**config.mk**
```make
export PLATFORM = asap7
export DESIGN_NAME = rtc_timekeeper
export DESIGN_NICKNAME = d
export VERILOG_FILES = /design/src/rtl/rtc_timekeeper.sv
export SDC_FILE = /design/constraint.sdc
export NUM_CORES = 1
export LEC_CHECK = 0
export BUFFER_PORTS_ARGS = -buffer_cell BUFx2_ASAP7_75t_R
export CORE_MARGIN = 1
export CORE_UTILIZATION = 40
export CORNER = BC
export CTS_CLUSTER_DIAMETER = 50
export DETAILED_ROUTE_END_ITERATION = 12
export PLACE_DENSITY_LB_ADDON = 0.25
export SLEW_MARGIN = 20
export SYNTH_ARGS = -nofsm -noshare
export SYNTH_HDL_FRONTEND = slang
export SYNTH_SLANG_ARGS = --single-unit
```
**constraint.sdc**
```tcl
# times in ps, capacitances in fF
create_clock -name CLK_100M -period 680 [get_ports CLK_100M]
set_input_delay 68 -clock CLK_100M [delete_from_list [all_inputs] [get_ports CLK_100M]]
set_output_delay 68 -clock CLK_100M [all_outputs]
set_load 2 [all_outputs]
```
**src/rtl/rtc_timekeeper.sv**
```systemverilog
// rtc_timekeeper: 24 h BCD time-of-day core with 1 Hz enable, debounced manual-set FSM and 12/24 h display.
// Define RTC_ALARM_EN to add the alarm fields (SET_AH/SET_AM) and the alarm_on/alarm_ring ports.
module rtc_timekeeper #(
  parameter int CLK_HZ       = 100_000_000,
  parameter int DEBOUNCE_CYC = 1_000_000
) (
  input  logic       CLK_100M,
  input  logic       rst,
  input  logic       ena,
  input  logic       set_mode,
  input  logic       sel_btn,
  input  logic       inc_btn,
  input  logic       mode12,
`ifdef RTC_ALARM_EN
  input  logic       alarm_on,
  output logic       alarm_ring,
`endif
  output logic [1:0] hour_high,
  output logic [3:0] hour_low,
  output logic [2:0] minute_high,
  output logic [3:0] minute_low,
  output logic [2:0] second_high,
  output logic [3:0] second_low,
  output logic       pm,
  output logic       tick_1hz
);
  localparam int PW = CLK_HZ > 1 ? $clog2(CLK_HZ) : 1;
  localparam int DW = $clog2(DEBOUNCE_CYC + 1);
`ifdef RTC_ALARM_EN
  typedef enum logic [2:0] {RUN, SET_H, SET_M, SET_S, SET_AH, SET_AM} state_t;
`else
  typedef enum logic [1:0] {RUN, SET_H, SET_M, SET_S} state_t;
`endif
  state_t state, nstate;
  logic [PW-1:0] pre;
  logic [4:0] hr, eh, nh, src_h, dh;
  logic [5:0] mn, sc, em, es, nm, ns, src_m, src_s;
  logic sm1, sm2, sm_d, set_rise, set_fall, tick, sel_p, inc_p;
  logic [1:0] b_s1, b_s2, b_db, b_dd, pulse;
  logic [DW-1:0] b_cnt [2];
  // A button level is accepted only after staying different from the debounced value for DEBOUNCE_CYC cycles
  always_ff @(posedge CLK_100M or posedge rst)
    if (rst) begin
      {sm1, sm2, sm_d} <= '0;
      {b_s1, b_s2, b_db, b_dd} <= '0;
      for (int i = 0; i < 2; i++) b_cnt[i] <= '0;
    end else begin
      {sm1, sm2, sm_d} <= {set_mode, sm1, sm2};
      b_s1 <= {inc_btn, sel_btn};
      b_s2 <= b_s1;
      b_dd <= b_db;
      for (int i = 0; i < 2; i++)
        if (b_s2[i] == b_db[i]) b_cnt[i] <= '0;
        else if (b_cnt[i] == DW'(DEBOUNCE_CYC - 1)) begin
          b_db[i]  <= b_s2[i];
          b_cnt[i] <= '0;
        end else b_cnt[i] <= b_cnt[i] + 1'b1;
    end
  assign pulse    = b_db & ~b_dd;
  assign sel_p    = pulse[0];
  assign inc_p    = pulse[1];
  assign set_rise = sm2 & ~sm_d;
  assign set_fall = ~sm2 & sm_d;
  assign tick     = state == RUN && ena && !set_rise && pre == PW'(CLK_HZ - 1);
  assign tick_1hz = tick;
  assign ns = sc == 6'd59 ? '0 : sc + 6'd1;
  assign nm = sc != 6'd59 ? mn : mn == 6'd59 ? '0 : mn + 6'd1;
  assign nh = (sc != 6'd59 || mn != 6'd59) ? hr : hr == 5'd23 ? '0 : hr + 5'd1;
  always_ff @(posedge CLK_100M or posedge rst)
    if (rst) state <= RUN;
    else state <= nstate;
  always_comb begin
    nstate = state;
    if (state == RUN) nstate = set_rise ? SET_H : RUN;
    else if (set_fall) nstate = RUN;
    else if (sel_p) nstate = state == SET_H ? SET_M : state == SET_M ? SET_S :
`ifdef RTC_ALARM_EN
                             state == SET_S ? SET_AH : state == SET_AH ? SET_AM :
`endif
                             SET_H;
  end
  always_ff @(posedge CLK_100M or posedge rst)
    if (rst) begin
      pre <= '0;
      {hr, mn, sc} <= '0;
      {eh, em, es} <= '0;
    end else begin
      pre <= (state != RUN || set_rise) ? '0 : !ena ? pre : pre == PW'(CLK_HZ - 1) ? '0 : pre + 1'b1;
      if (state == RUN) begin
        if (set_rise) {eh, em, es} <= {hr, mn, sc};
        else if (tick) {hr, mn, sc} <= {nh, nm, ns};
      end else if (set_fall) {hr, mn, sc} <= {eh, em, es};
      else if (inc_p) begin
        if (state == SET_H) eh <= eh == 5'd23 ? '0 : eh + 5'd1;
        if (state == SET_M) em <= em == 6'd59 ? '0 : em + 6'd1;
        if (state == SET_S) es <= es == 6'd59 ? '0 : es + 6'd1;
      end
    end
`ifdef RTC_ALARM_EN
  logic [4:0] ah;
  logic [5:0] am, rcnt;
  logic show_al;
  // Ring for 60 ticks starting on the tick that lands exactly on hh:mm:00 of the alarm
  always_ff @(posedge CLK_100M or posedge rst)
    if (rst) begin
      {ah, am, rcnt} <= '0;
      alarm_ring <= 1'b0;
    end else begin
      if (inc_p && state == SET_AH) ah <= ah == 5'd23 ? '0 : ah + 5'd1;
      if (inc_p && state == SET_AM) am <= am == 6'd59 ? '0 : am + 6'd1;
      if (!alarm_on || (state == RUN && inc_p)) alarm_ring <= 1'b0;
      else if (tick && nh == ah && nm == am && ns == '0) begin
        alarm_ring <= 1'b1;
        rcnt <= '0;
      end else if (tick && alarm_ring) begin
        alarm_ring <= rcnt != 6'd59;
        rcnt <= rcnt + 6'd1;
      end
    end
  assign show_al = state == SET_AH || state == SET_AM;
  assign src_h = show_al ? ah : state == RUN ? hr : eh;
  assign src_m = show_al ? am : state == RUN ? mn : em;
  assign src_s = show_al ? '0 : state == RUN ? sc : es;
`else
  assign src_h = state == RUN ? hr : eh;
  assign src_m = state == RUN ? mn : em;
  assign src_s = state == RUN ? sc : es;
`endif
  assign dh          = !mode12 ? src_h : src_h == '0 ? 5'd12 : src_h > 5'd12 ? src_h - 5'd12 : src_h;
  assign hour_high   = 2'(dh / 5'd10);
  assign hour_low    = 4'(dh % 5'd10);
  assign minute_high = 3'(src_m / 6'd10);
  assign minute_low  = 4'(src_m % 6'd10);
  assign second_high = 3'(src_s / 6'd10);
  assign second_low  = 4'(src_s % 6'd10);
  assign pm          = src_h >= 5'd12;
endmodule

```
==> results of run 1 <==
how the worst max path moves through the flow:
stage | startpoint | endpoint | slack (ps) | cells after the start
finish | state[0]$_DFFE_PP0P_ | second_low[2] | 195 | 7
global route | state[0]$_DFFE_PP0P_ | second_low[2] | 176 | 7
CTS | state[0]$_DFFE_PP0P_ | second_low[2] | 196 | 7
detailed placement | state[0]$_DFFE_PP0P_ | second_low[2] | 262 | 7
global placement | state[0]$_DFFE_PP0P_ | second_low[2] | 264 | 7
floorplan | state[0]$_DFFE_PP0P_ | hour_low[1] | 389 | 9
power groups by stage:
stage / Sequential [W] / Combinational (W) / Clock [W]
after floorplan: 0.000285 / 0.000457 / 0
after global routing: 0.000326 / 0.000508 / 0.000332
after detailed placement: 0.000324 / 0.000486 / 0
after global placement: 0.000324 / 0.000484 / 0
final: 0.000320 / 0.000484 / 0.000319
after CTS: 0.000320 / 0.000486 / 0.000323
state kept, by name (all words and copies together) (netlist names):
name   cells
sm1        1
sm_d       1
sc         6
b_s2       2
mn         6
b_cnt     40
b_s1       2
hr         5
pre       27
es         6
b_dd       2
em         6
sm2        1
eh         5
state      2
b_db       2
synthesized netlist by cell type:
library cell / instances / share of area [%]
XOR2x2: 9 / 1.3
OR5x1: 15 / 1.6
OR2x2: 21 / 1.7
AO211x2: 2 / 0.43
OR3x2: 1 / 0.095
AOI211x1: 5 / 0.81
BUFx2: 38 / 2.6
OA21x2: 40 / 3.8
AND5x1: 1 / 0.11
INVx1: 70 / 2.8
OR3x1: 64 / 5.2
OA211x2: 14 / 1.5
AO221x1: 6 / 0.81
OA22x2: 6 / 0.81
DFFASRHQNx1: 114 / 40
AO22x1: 9 / 1.1
NOR3x1: 1 / 0.15
AND4x1: 10 / 0.95
TIEHIx1: 1 / 0.041
AO21x1: 63 / 5.1
OAI21x1: 32 / 3.5
AOI21x1: 24 / 2.6
BUFx3: 1 / 0.081
OAI22x1: 9 / 1.2
AO32x1: 6 / 0.65
OA31x2: 1 / 0.20
BUFx6f: 4 / 0.54
XNOR2x2: 16 / 2.4
MAJx2: 2 / 0.24
AOI22x1: 4 / 0.54
AND2x2: 40 / 3.2
OR4x1: 19 / 1.8
NOR2x1: 26 / 2.1
NAND2x1: 57 / 4.6
AND3x1: 66 / 5.3
critical path, stage by stage, from the launching register on:
cell and delay [ps]:
DFFASRHQNx1 100, NAND2x2 92, AOI21x1 42, XNOR2x2 30
OA22x2 17, AND3x1 19, XNOR2x2 25, BUFx2 15
cells by family after synthesis:
family / after synthesis / share of synthesized area (%)
other: 1 / 0.04052
flip-flops: 114 / 40.04
AO/OA/AOI/OAI: 221 / 23.02
AND/OR/NAND/NOR: 321 / 26.92
XOR/XNOR: 25 / 3.715
adder cells (fa/ha/maj): 2 / 0.2431
buffers and inverters: 113 / 6.025
cell type report:
class	count	area, um2
well taps	120	3.499
clock inverters	6	0.4666
flip-flops and latches	114	43.22
inverters	70	3.076
multi-input cells	569	58.23
clock buffers	25	5.001
tie cells	114	4.986
repair buffers	30	2.216
fillers	1375	144.4
cells in the final DEF (no fill, tap or decap), types with 2 or more instances in the layout:
cell and instances:
OAI22x1 9, OA21x2 40, BUFx2 28, OA22x2 6, OR4x1 19, TIEHIx1 114
XOR2x2 9, BUFx10 16, BUFx8 4, NAND2x1 56, AOI21x1 24, MAJx2 2
INVx4 2, AOI211x1 5, BUFx3 2, OR2x2 21, OR5x1 15, AO21x1 63
AO221x1 6, OAI21x1 32, AO32x1 6, BUFx12 4, NOR2x1 26, AND3x1 66
DFFASRHQNx1 114, INVx3 4, AND2x2 40, OA211x2 14, AOI22x1 4, XNOR2x2 16
INVx1 69, AO22x1 9, AND4x1 10, AO211x2 2, OR3x1 64
per-layer routing:
metal / part of all wire, % / track usage (%)
M7: 0 / 0
M6: 0 / 0
M5: 1.1 / 1.272
M4: 6.0 / 1.882
M3: 48 / 13.23
M2: 44 / 17.74
through the flow:
| stage | utilization [%] | hold slack (ps) |
|---|---|---|
| 3_5_place_dp | 43.47 | 31.15 |
| 6_report | 45.53 | 3.595 |
| 3_3_place_gp | 43.47 | 31.01 |
| 5_1_grt | 45.53 | 0.6440 |
| 4_1_cts | 45.53 | 2.668 |
| 2_1_floorplan | - | 30.83 |
==> impl_results.md, run 1 <==
* Max clock buf depth at 2
* Clock sinks at 114
* Post-Place Setup Slack at 262.2 ps
* Max Clock Skew at 6.072 ps
* Fraction of layout cells with a size suffix above 1 at 23.17%
* Register area share after synthesis at 40.04%
* Final total power at 0.001122 W
* Hold Path Cell Cnt at 1
* Crit path max fanout at 38
* Hold endpoint: b_s1[1]$_DFF_PP0_
* Clock Power Share at 28.4%
* Reg2reg start: state[0]$_DFFE_PP0P_
* Rel. slew slack at 45.51%
* Starting Density at 40.72%
* Syn avg cell area at 0.1354 um2
* Final worst slack at 194.6 ps
* Routed length on M4 at 114 um
* Hold Startpoint: inc_btn
* Flop pwr share at 28.5%
* Internal at 0.0006890 W
* Worst Path Required at 612 ps
* RR Endpoint: hr[0]$_DFFE_PP0P_
* Vias in the first global route at 6814
* Rows at 60
* First-pass GRT wire length at 3194 um
* # port buffers at 28
* Reg2reg setup slack at 289 ps
* Design area at 120.7 um2
* Hold_buf cts at 0
* Pwr dens at 9300 nW/um2
* Inserted Diodes at 0
* CTS tree: done
* Die outline height at 18.43 um
* WL/cell at 1.825 um
* DR WL M3 at 925 um
* Switching share of power at 38.61%
* Element type at the critical path end: primary output
* Largest net degree at the start of global routing at 64
* Die ar. at 339.5 um2
* Final Max Tran Viols at 0
* Net Switching at 0.0004333 W
* Clk pin slew, worst setup/hold paths at 11 ps
* Pleak at 58.42 nW
* Vias post-DR at 7539
* Initial drt markers at 282
* Worst Tran Pin Value at 174.4 ps
* Status: complete, no violations
* R2R depth at 7
* Clock latency on the worst-skew pair at 64 ps
* Mapped cell area at 107.9 um2
* Netlist cell types at 35
* DRC at 0
* M2 wire length at 851 um
* Final cell count without fillers at 1048
* Final setup TNS at 0 ps
* Post-CTS Setup Bufs at 0
* Part of the power in combinational logic at 43.1%
* Nets at 923
* Maximum vdd ir drop at 4.621 mV
* Gates resized, CTS repair at 0
* Synth Register Bits at 114
* IO Pins at 29
* Core Area at 265.1 um2
* Drt total wl at 1913 um
* Clock root cell: BUFx4
* Fmax at 2060 MHz
* Via/cell ratio at 7.194
* RSZ-0062 raised after global routing: false
* Final worst-path cycle share at 71.39%
* Placed Area at 115.2 um2
* Setup violators final at 0
* Total CTS buffers at 17
* First drt pass iteration count at 4
* Yosys warning total at 1
* Die Span X at 18.43 um
* Dpl cells at 1017
* Startpoint types: register
* Period minus WS final at 485.4 ps
* Max Cap Viol at 0
* Gr usage total at 6.940%
* Hold crit path type: primary input to register
* ANT nets after route at 0
* Gr ovfl total at 0
* Detail Placement HPWL at 1321 um
* Cell count after synthesis at 797
* H-tree depth at 4
* Synth-to-Final Area Change at 11.82%
* Final Wtd Congestion at 0.5443
* Arrival time at the worst endpoint at 417 ps
* Final hold vios at 0
* Critical path class: register to primary output
(Power assumes the default switching activity.)
==> inputs of run 2 (changes only) <==
Settings changed: ABC_AREA set to 1.
Clock period 680 ps to 470 ps, I/O delays scaled along.
==> impl_results.md, run 2 <==
* Status: complete, no violations
* Top cells by area, synth: DFFASRHQNx1 40%, NOR2x1 8.7%, INVx1 6.0%
* Max clock buf depth at 2
* Detail Placement HPWL at 1330 um
* GR peak layer: M2
* Final setup TNS at 0 ps
* Rows at 60
* Fill cells at 1399
* Pwr dens at 13360 nW/um2
* Clock root cell: BUFx4
* R2R depth at 8
* Die ar. at 341.0 um2
* Setup violators final at 0
* Share of async-settable or async-resettable flops after synthesis at 100.0%
* Reg2reg setup slack at 132 ps
* Worst Tran Pin Value at 173.3 ps
* Final hold vios at 0
* Gr usage total at 6.602%
* Fraction of layout cells with a size suffix above 1 at 18.58%
* Die Span X at 18.47 um
* Synth-to-Final Area Change at 13.64%
* Total CTS buffers at 17
* Clock sinks at 114
* Yosys warning total at 1
* Most flop-heavy register: b_cnt
* Max Clock Skew at 3.771 ps
* Max Cap Viol at 0
* Core Area at 265.9 um2
* GRT M4 Usage at 2.030%
* Worst Path Required at 423 ps
* Mapped cell area at 108.5 um2
* Yosys top cell area share at 39.84%
* ANT nets after route at 0
* Post-synth top area cell: DFFASRHQNx1
* H-tree depth at 4
* Regs by FF count: b_cnt: 40 flops, pre: 27 flops
* Vias in the first global route at 6690
* Fmax at 2240 MHz
* Rel. slew slack at 45.85%
* Critical path class: register to primary output
* Hold crit path type: primary input to register
* M3 Use GR at 13.14%
* Pleak at 59.31 nW
* Max FFs per register at 40
* Via/cell ratio at 6.505
* Arrival time at the worst endpoint at 399 ps
* M2 Use GR at 16.05%
* Initial drt markers at 179
* Final Max Tran Viols at 0
* Inserted Diodes at 0
* Final Wtd Congestion at 0.5387
* Hold Path Cell Cnt at 3
* Commonest non-fill, non-tap cell in the layout: INVx1
* Post-synth top cells: 149 x INVx1, 114 x DFFASRHQNx1, 108 x NOR2x1
* # port buffers at 28
* Netlist cell types at 42
* Element type at the critical path end: primary output
* Final worst-path cycle share at 94.98%
* Final total power at 0.001647 W
* Clock latency on the worst-skew pair at 62 ps
* Vias post-DR at 7364
* Starting Density at 40.79%
* First drt pass iteration count at 3
* First-pass GRT wire length at 3057 um
* Gr ovfl total at 0
* Most frequent cell after synthesis: INVx1
* Drt total wl at 1790 um
* IO Pins at 29
* Top FF cell, synth: DFFASRHQNx1
* Register area share after synthesis at 39.84%
* Startpoint types: register
* Gates resized, CTS repair at 0
* Largest net degree at the start of global routing at 62
* Commonest cells after routing, fill and taps aside: 148 x INVx1, 114 x DFFASRHQNx1, 114 x TIEHIx1
* RSZ-0062 raised after global routing: false
* CTS tree: done
* Nets at 1006
* Synth Register Bits at 114
* Maximum vdd ir drop at 11.00 mV
* Period minus WS final at 446.4 ps
* Cell count after synthesis at 847
* Syn avg cell area at 0.1281 um2
* Clk pin slew, worst setup/hold paths at 11 ps
* Crit path max fanout at 15
* DRC at 0
* Die outline height at 18.47 um
* WL/cell at 1.581 um
==> run 2: metrics by stage <==
stage | instances | instance area, um2 | setup WS [ps] | utilization (%) | hold slack, ps
after floorplan | 960 | 113.4 | 172.0 | - | 30.83
after global placement | 1094 | 117.6 | 96.68 | 44.24 | 31.09
after detailed placement | 1094 | 117.6 | 92.04 | 44.24 | 31.06
after CTS | 1132 | 123.3 | 26.24 | 46.35 | 5.166
after global routing | 1132 | 123.3 | 5.029 | 46.35 | 4.336
final | 1132 | 123.3 | 23.57 | 46.35 | 7.781
==> run 2: routing by layer <==
metal / up-vias / wire [um]
M7: - / 0
M6: 0 / 0
M5: 0 / 18
M4: 21 / 106
M3: 229 / 890
M2: 4131 / 773
M1: 2983 / -
==> run 2: path summary, 6_finish.rpt <==
path,from,endpoint
worst max-delay path,state[0]$_DFFE_PP0P_,minute_low[1]
max in group asynchronous,rst,pre[22]$_DFFE_PP0P_
worst min-delay path,set_mode,sm1$_DFF_PP0_
worst max register to register,state[0]$_DFFE_PP0P_,es[5]$_DFFE_PP0P_
worst min register to register,b_s1[1]$_DFF_PP0_,b_s2[1]$_DFF_PP0_
min in group asynchronous,rst,b_s1[1]$_DFF_PP0_
==> run 2: what timing repair did <==
item | in CTS | in global routing
setup buffers | 0 | 0
hold buffers | 6 | 0
hold endpoints to repair | 3 | 0
==> run 2: cells by family (layout without fill, tap and decap cells) <==
group | Yosys count | count (layout) | synth area share [%]
and+or+nand+nor | 333 | 333 | 28.97
AOI/OAI and AO/OA | 213 | 213 | 21.05
buffers and inverters | 170 | 222 | 7.742
DFF | 114 | 114 | 39.84
xor gates and xnor gates | 16 | 16 | 2.366
other | 1 | 114 | 0.04032
==> run 2: layout make-up <==
class	count	area (um2)	share of cell area (%)
Clock inverter	13	1.414	1.147
Tie cell	114	4.986	4.045
Tap cell	120	3.499	2.839
Multi-Input combinational cell	562	56.82	46.09
Timing Repair Buffer	36	2.712	2.200
Inverter	154	6.853	5.559
Sequential cell	114	43.22	35.06
Clock buffer	19	3.776	3.063
==> run 2: worst max-delay path: stages (launching register included) <==
cell and delay (ps):
DFFASRHQNx1 81, NAND2x2 39, BUFx3 29, NOR2x2 13, AOI21x1 20, NOR2x1 20
AOI211x1 23, OAI21x1 17, XOR2x2 29, AOI21x1 11, XOR2x2 27, BUFx2 15
==> run 2: power by group <==
group	leakage [nW]	total (W)	internal [W]	switching (W)
Clock	4.51	0.000421	0.000243	0.000179
Combinational	42.8	0.000812	0.000353	0.000459
Sequential	12.0	0.000413	0.000333	0.0000802
Total	59.3	0.00165	0.000929	0.000718
==> inputs of run 3 (changes only) <==
Settings changed: CORE_MARGIN 1 to not set.
Clock period 470 ps to 370 ps, I/O delays scaled along.
==> impl_results.md, run 3 (synthesized netlist as in run 2, its figures left out) <==
* Regs by FF count: b_cnt: 40 flops, pre: 27 flops
* Nets at 1047
* Worst Path Required at 333 ps
* DR WL M3 at 956 um
* Final worst-path cycle share at 97.49%
* Commonest non-fill, non-tap cell in the layout: INVx1
* Net Switching at 0.0009339 W
* Die outline height at 18.47 um
* M2 wire length at 776 um
* Arrival time at the worst endpoint at 324 ps
* Hold Slack at -5.661 ps
* Vias in the first global route at 7008
* Startpoint types: register
* Pwr dens at 17060 nW/um2
* Failing checks: negative hold slack
* ANT nets after route at 0
* Die ar. at 341.0 um2
* Clock sinks at 114
* First-pass GRT wire length at 3115 um
* Fraction of layout cells with a size suffix above 1 at 22.81%
* RSZ-0062 raised after global routing: true
* Pleak at 64.70 nW
* Switching share of power at 42.94%
* Dpl cells at 1097
* Fmax at 2772 MHz
* Max Clock Skew at 3.724 ps
* CTS tree: done
* Slowest stage cell, crit path: DFFASRHQNx1
* Most flop-heavy register: b_cnt
* Final Core Density at 47.93%
* WL/cell at 1.592 um
* H-tree depth at 4
* Routed length on M4 at 110 um
* Status: complete, but fails checks
* Starting Density at 40.79%
* Inserted Diodes at 0
* Final setup TNS at 0 ps
* Element type at the critical path end: primary output
* Drt total wl at 1866 um
* Critical path class: register to primary output
* Rel. slew slack at 25.73%
* Hold crit path type: primary input to asynchronous set/reset pin
* Die Span X at 18.47 um
* Slowest stage delay, CP at 42 ps
* Max clock buf depth at 2
* Initial drt markers at 104
* Detail Placement HPWL at 1307 um
* Final Wtd Congestion at 0.5320
* Final total power at 0.002175 W
* CP top delay family: buffers and inverters
* Total CTS buffers at 17
* Gr usage total at 6.728%
* Most frequent cell on the critical path: AOI21x1
* Part of the power in combinational logic at 52.2%
* Clock Power Share at 23.7%
* Final hold vios at 15
* Worst Path Buf+Inv at 5
* Internal at 0.001241 W
* Crit path max fanout at 7
* Setup violators final at 0
* Worst Tran Pin Value at 237.7 ps
* Final cell count without fillers at 1172
* Clock root cell: BUFx4
* Synth-to-Final Area Change at 17.50%
* Maximum vdd ir drop at 11.87 mV
* DRC at 0
* Rows at 60
* Worst-path cell chain: BUFx6f > BUFx3 > AOI21x1 > NOR2x1 > NAND2x1 > NOR2x2 > NAND2x2 > INVx1 > AOI21x1 > OAI21x1 > BUFx6f > XOR2x2 > AOI21x1 > BUFx2
* IO Pins at 29
* Period minus WS final at 360.7 ps
* Max FFs per register at 40
* Vias post-DR at 7653
* First drt pass iteration count at 4
* Max Cap Viol at 0
* Final Max Tran Viols at 0
* Largest net degree at the start of global routing at 115
* Clock latency on the worst-skew pair at 61 ps
* Gr ovfl total at 0
* Commonest cells after routing, fill and taps aside: 146 x INVx1, 114 x DFFASRHQNx1, 114 x TIEHIx1
* Via/cell ratio at 6.530
* Core Area at 265.9 um2
* # port buffers at 28
* Flop pwr share at 24.1%
* Clk pin slew, worst setup/hold paths at 12 ps
## run 3: changes by cell type in the layout (fill, tap and decap cells not counted), sizes merged
cell,before,now
AND2,32,34
INV,166,165
CKINVDC,1,0
BUF,55,95
## run 3: power by group through the flow
stage | Combinational, W | Clock (W) | Sequential [W]
6_report | 0.00113 | 0.000516 | 0.000524
5_1_grt | 0.00119 | 0.000539 | 0.000531
4_1_cts | 0.00108 | 0.000525 | 0.000524
3_5_place_dp | 0.00104 | 0 | 0.000530
3_3_place_gp | 0.00103 | 0 | 0.000532
2_1_floorplan | 0.000896 | 0 | 0.000513
## run 3: metal layers
metal  GRT usage (%)  vias to the layer above  share of wire [%]
M1                 -                     3066                  -
M2             16.04                     4293                 42
M3             13.81                      266                 51
M4             1.654                       28                5.9
M5             1.331                        0                1.2
M6                 0                        0                  0
M7                 0                        -                  0
## run 3: worst register-to-register path, delay by kind of cell, from the launching register on
kind	cells	stage delay (ps)
buffers and inverters	6	113
AND/OR/NAND/NOR	5	126
AO/OA/AOI/OAI	1	21
flip-flops	1	42
## run 3: per-stage QoR
step                      setup slack [ps]  cell area (um2)
final                                9.276            127.5
after global routing                -3.733            127.5
after CTS                            2.908            125.7
after detailed placement             36.12            117.9
after global placement               38.77            117.9
after floorplan                      82.04            113.4
## run 3: layout make-up
| class | instances | area [um2] |
|---|---|---|
| tap | 120 | 3.499 |
| clock inverter | 11 | 0.9914 |
| multi-input combinational | 564 | 57.68 |
| sequential | 114 | 43.22 |
| clock buffer | 20 | 3.747 |
| timing repair buffer | 75 | 6.444 |
| fill | 1431 | 138.5 |
| tie | 114 | 4.986 |
| inverter | 154 | 6.896 |
## run 3: repair_timing
action | in CTS | in global routing
setup buffers | 21 | 12
hold endpoints to repair | 3 | 0
gates resized for setup | 4 | 15
setup endpoints to repair | 12 | 8
gates cloned | 2 | 0
hold buffers | 9 | 0
pin swaps | 5 | 20
## run 3: worst paths after layout
check	slack (ps)	to	from	cells past startpoint
worst max-delay path	9	hour_low[2]	state[1]$_DFFE_PP0P_	14
worst min-delay path	-6	b_cnt[17]$_DFF_PP0_	rst	3
worst max register to register	55	es[5]$_DFFE_PP0P_	state[0]$_DFFE_PP0P_	12
worst min register to register	31	b_s2[0]$_DFF_PP0_	b_s1[0]$_DFF_PP0_	1
max in group asynchronous	294	mn[1]$_DFFE_PP0P_	rst	3
min in group CLK_100M	10	b_s1[0]$_DFF_PP0_	sel_btn	4
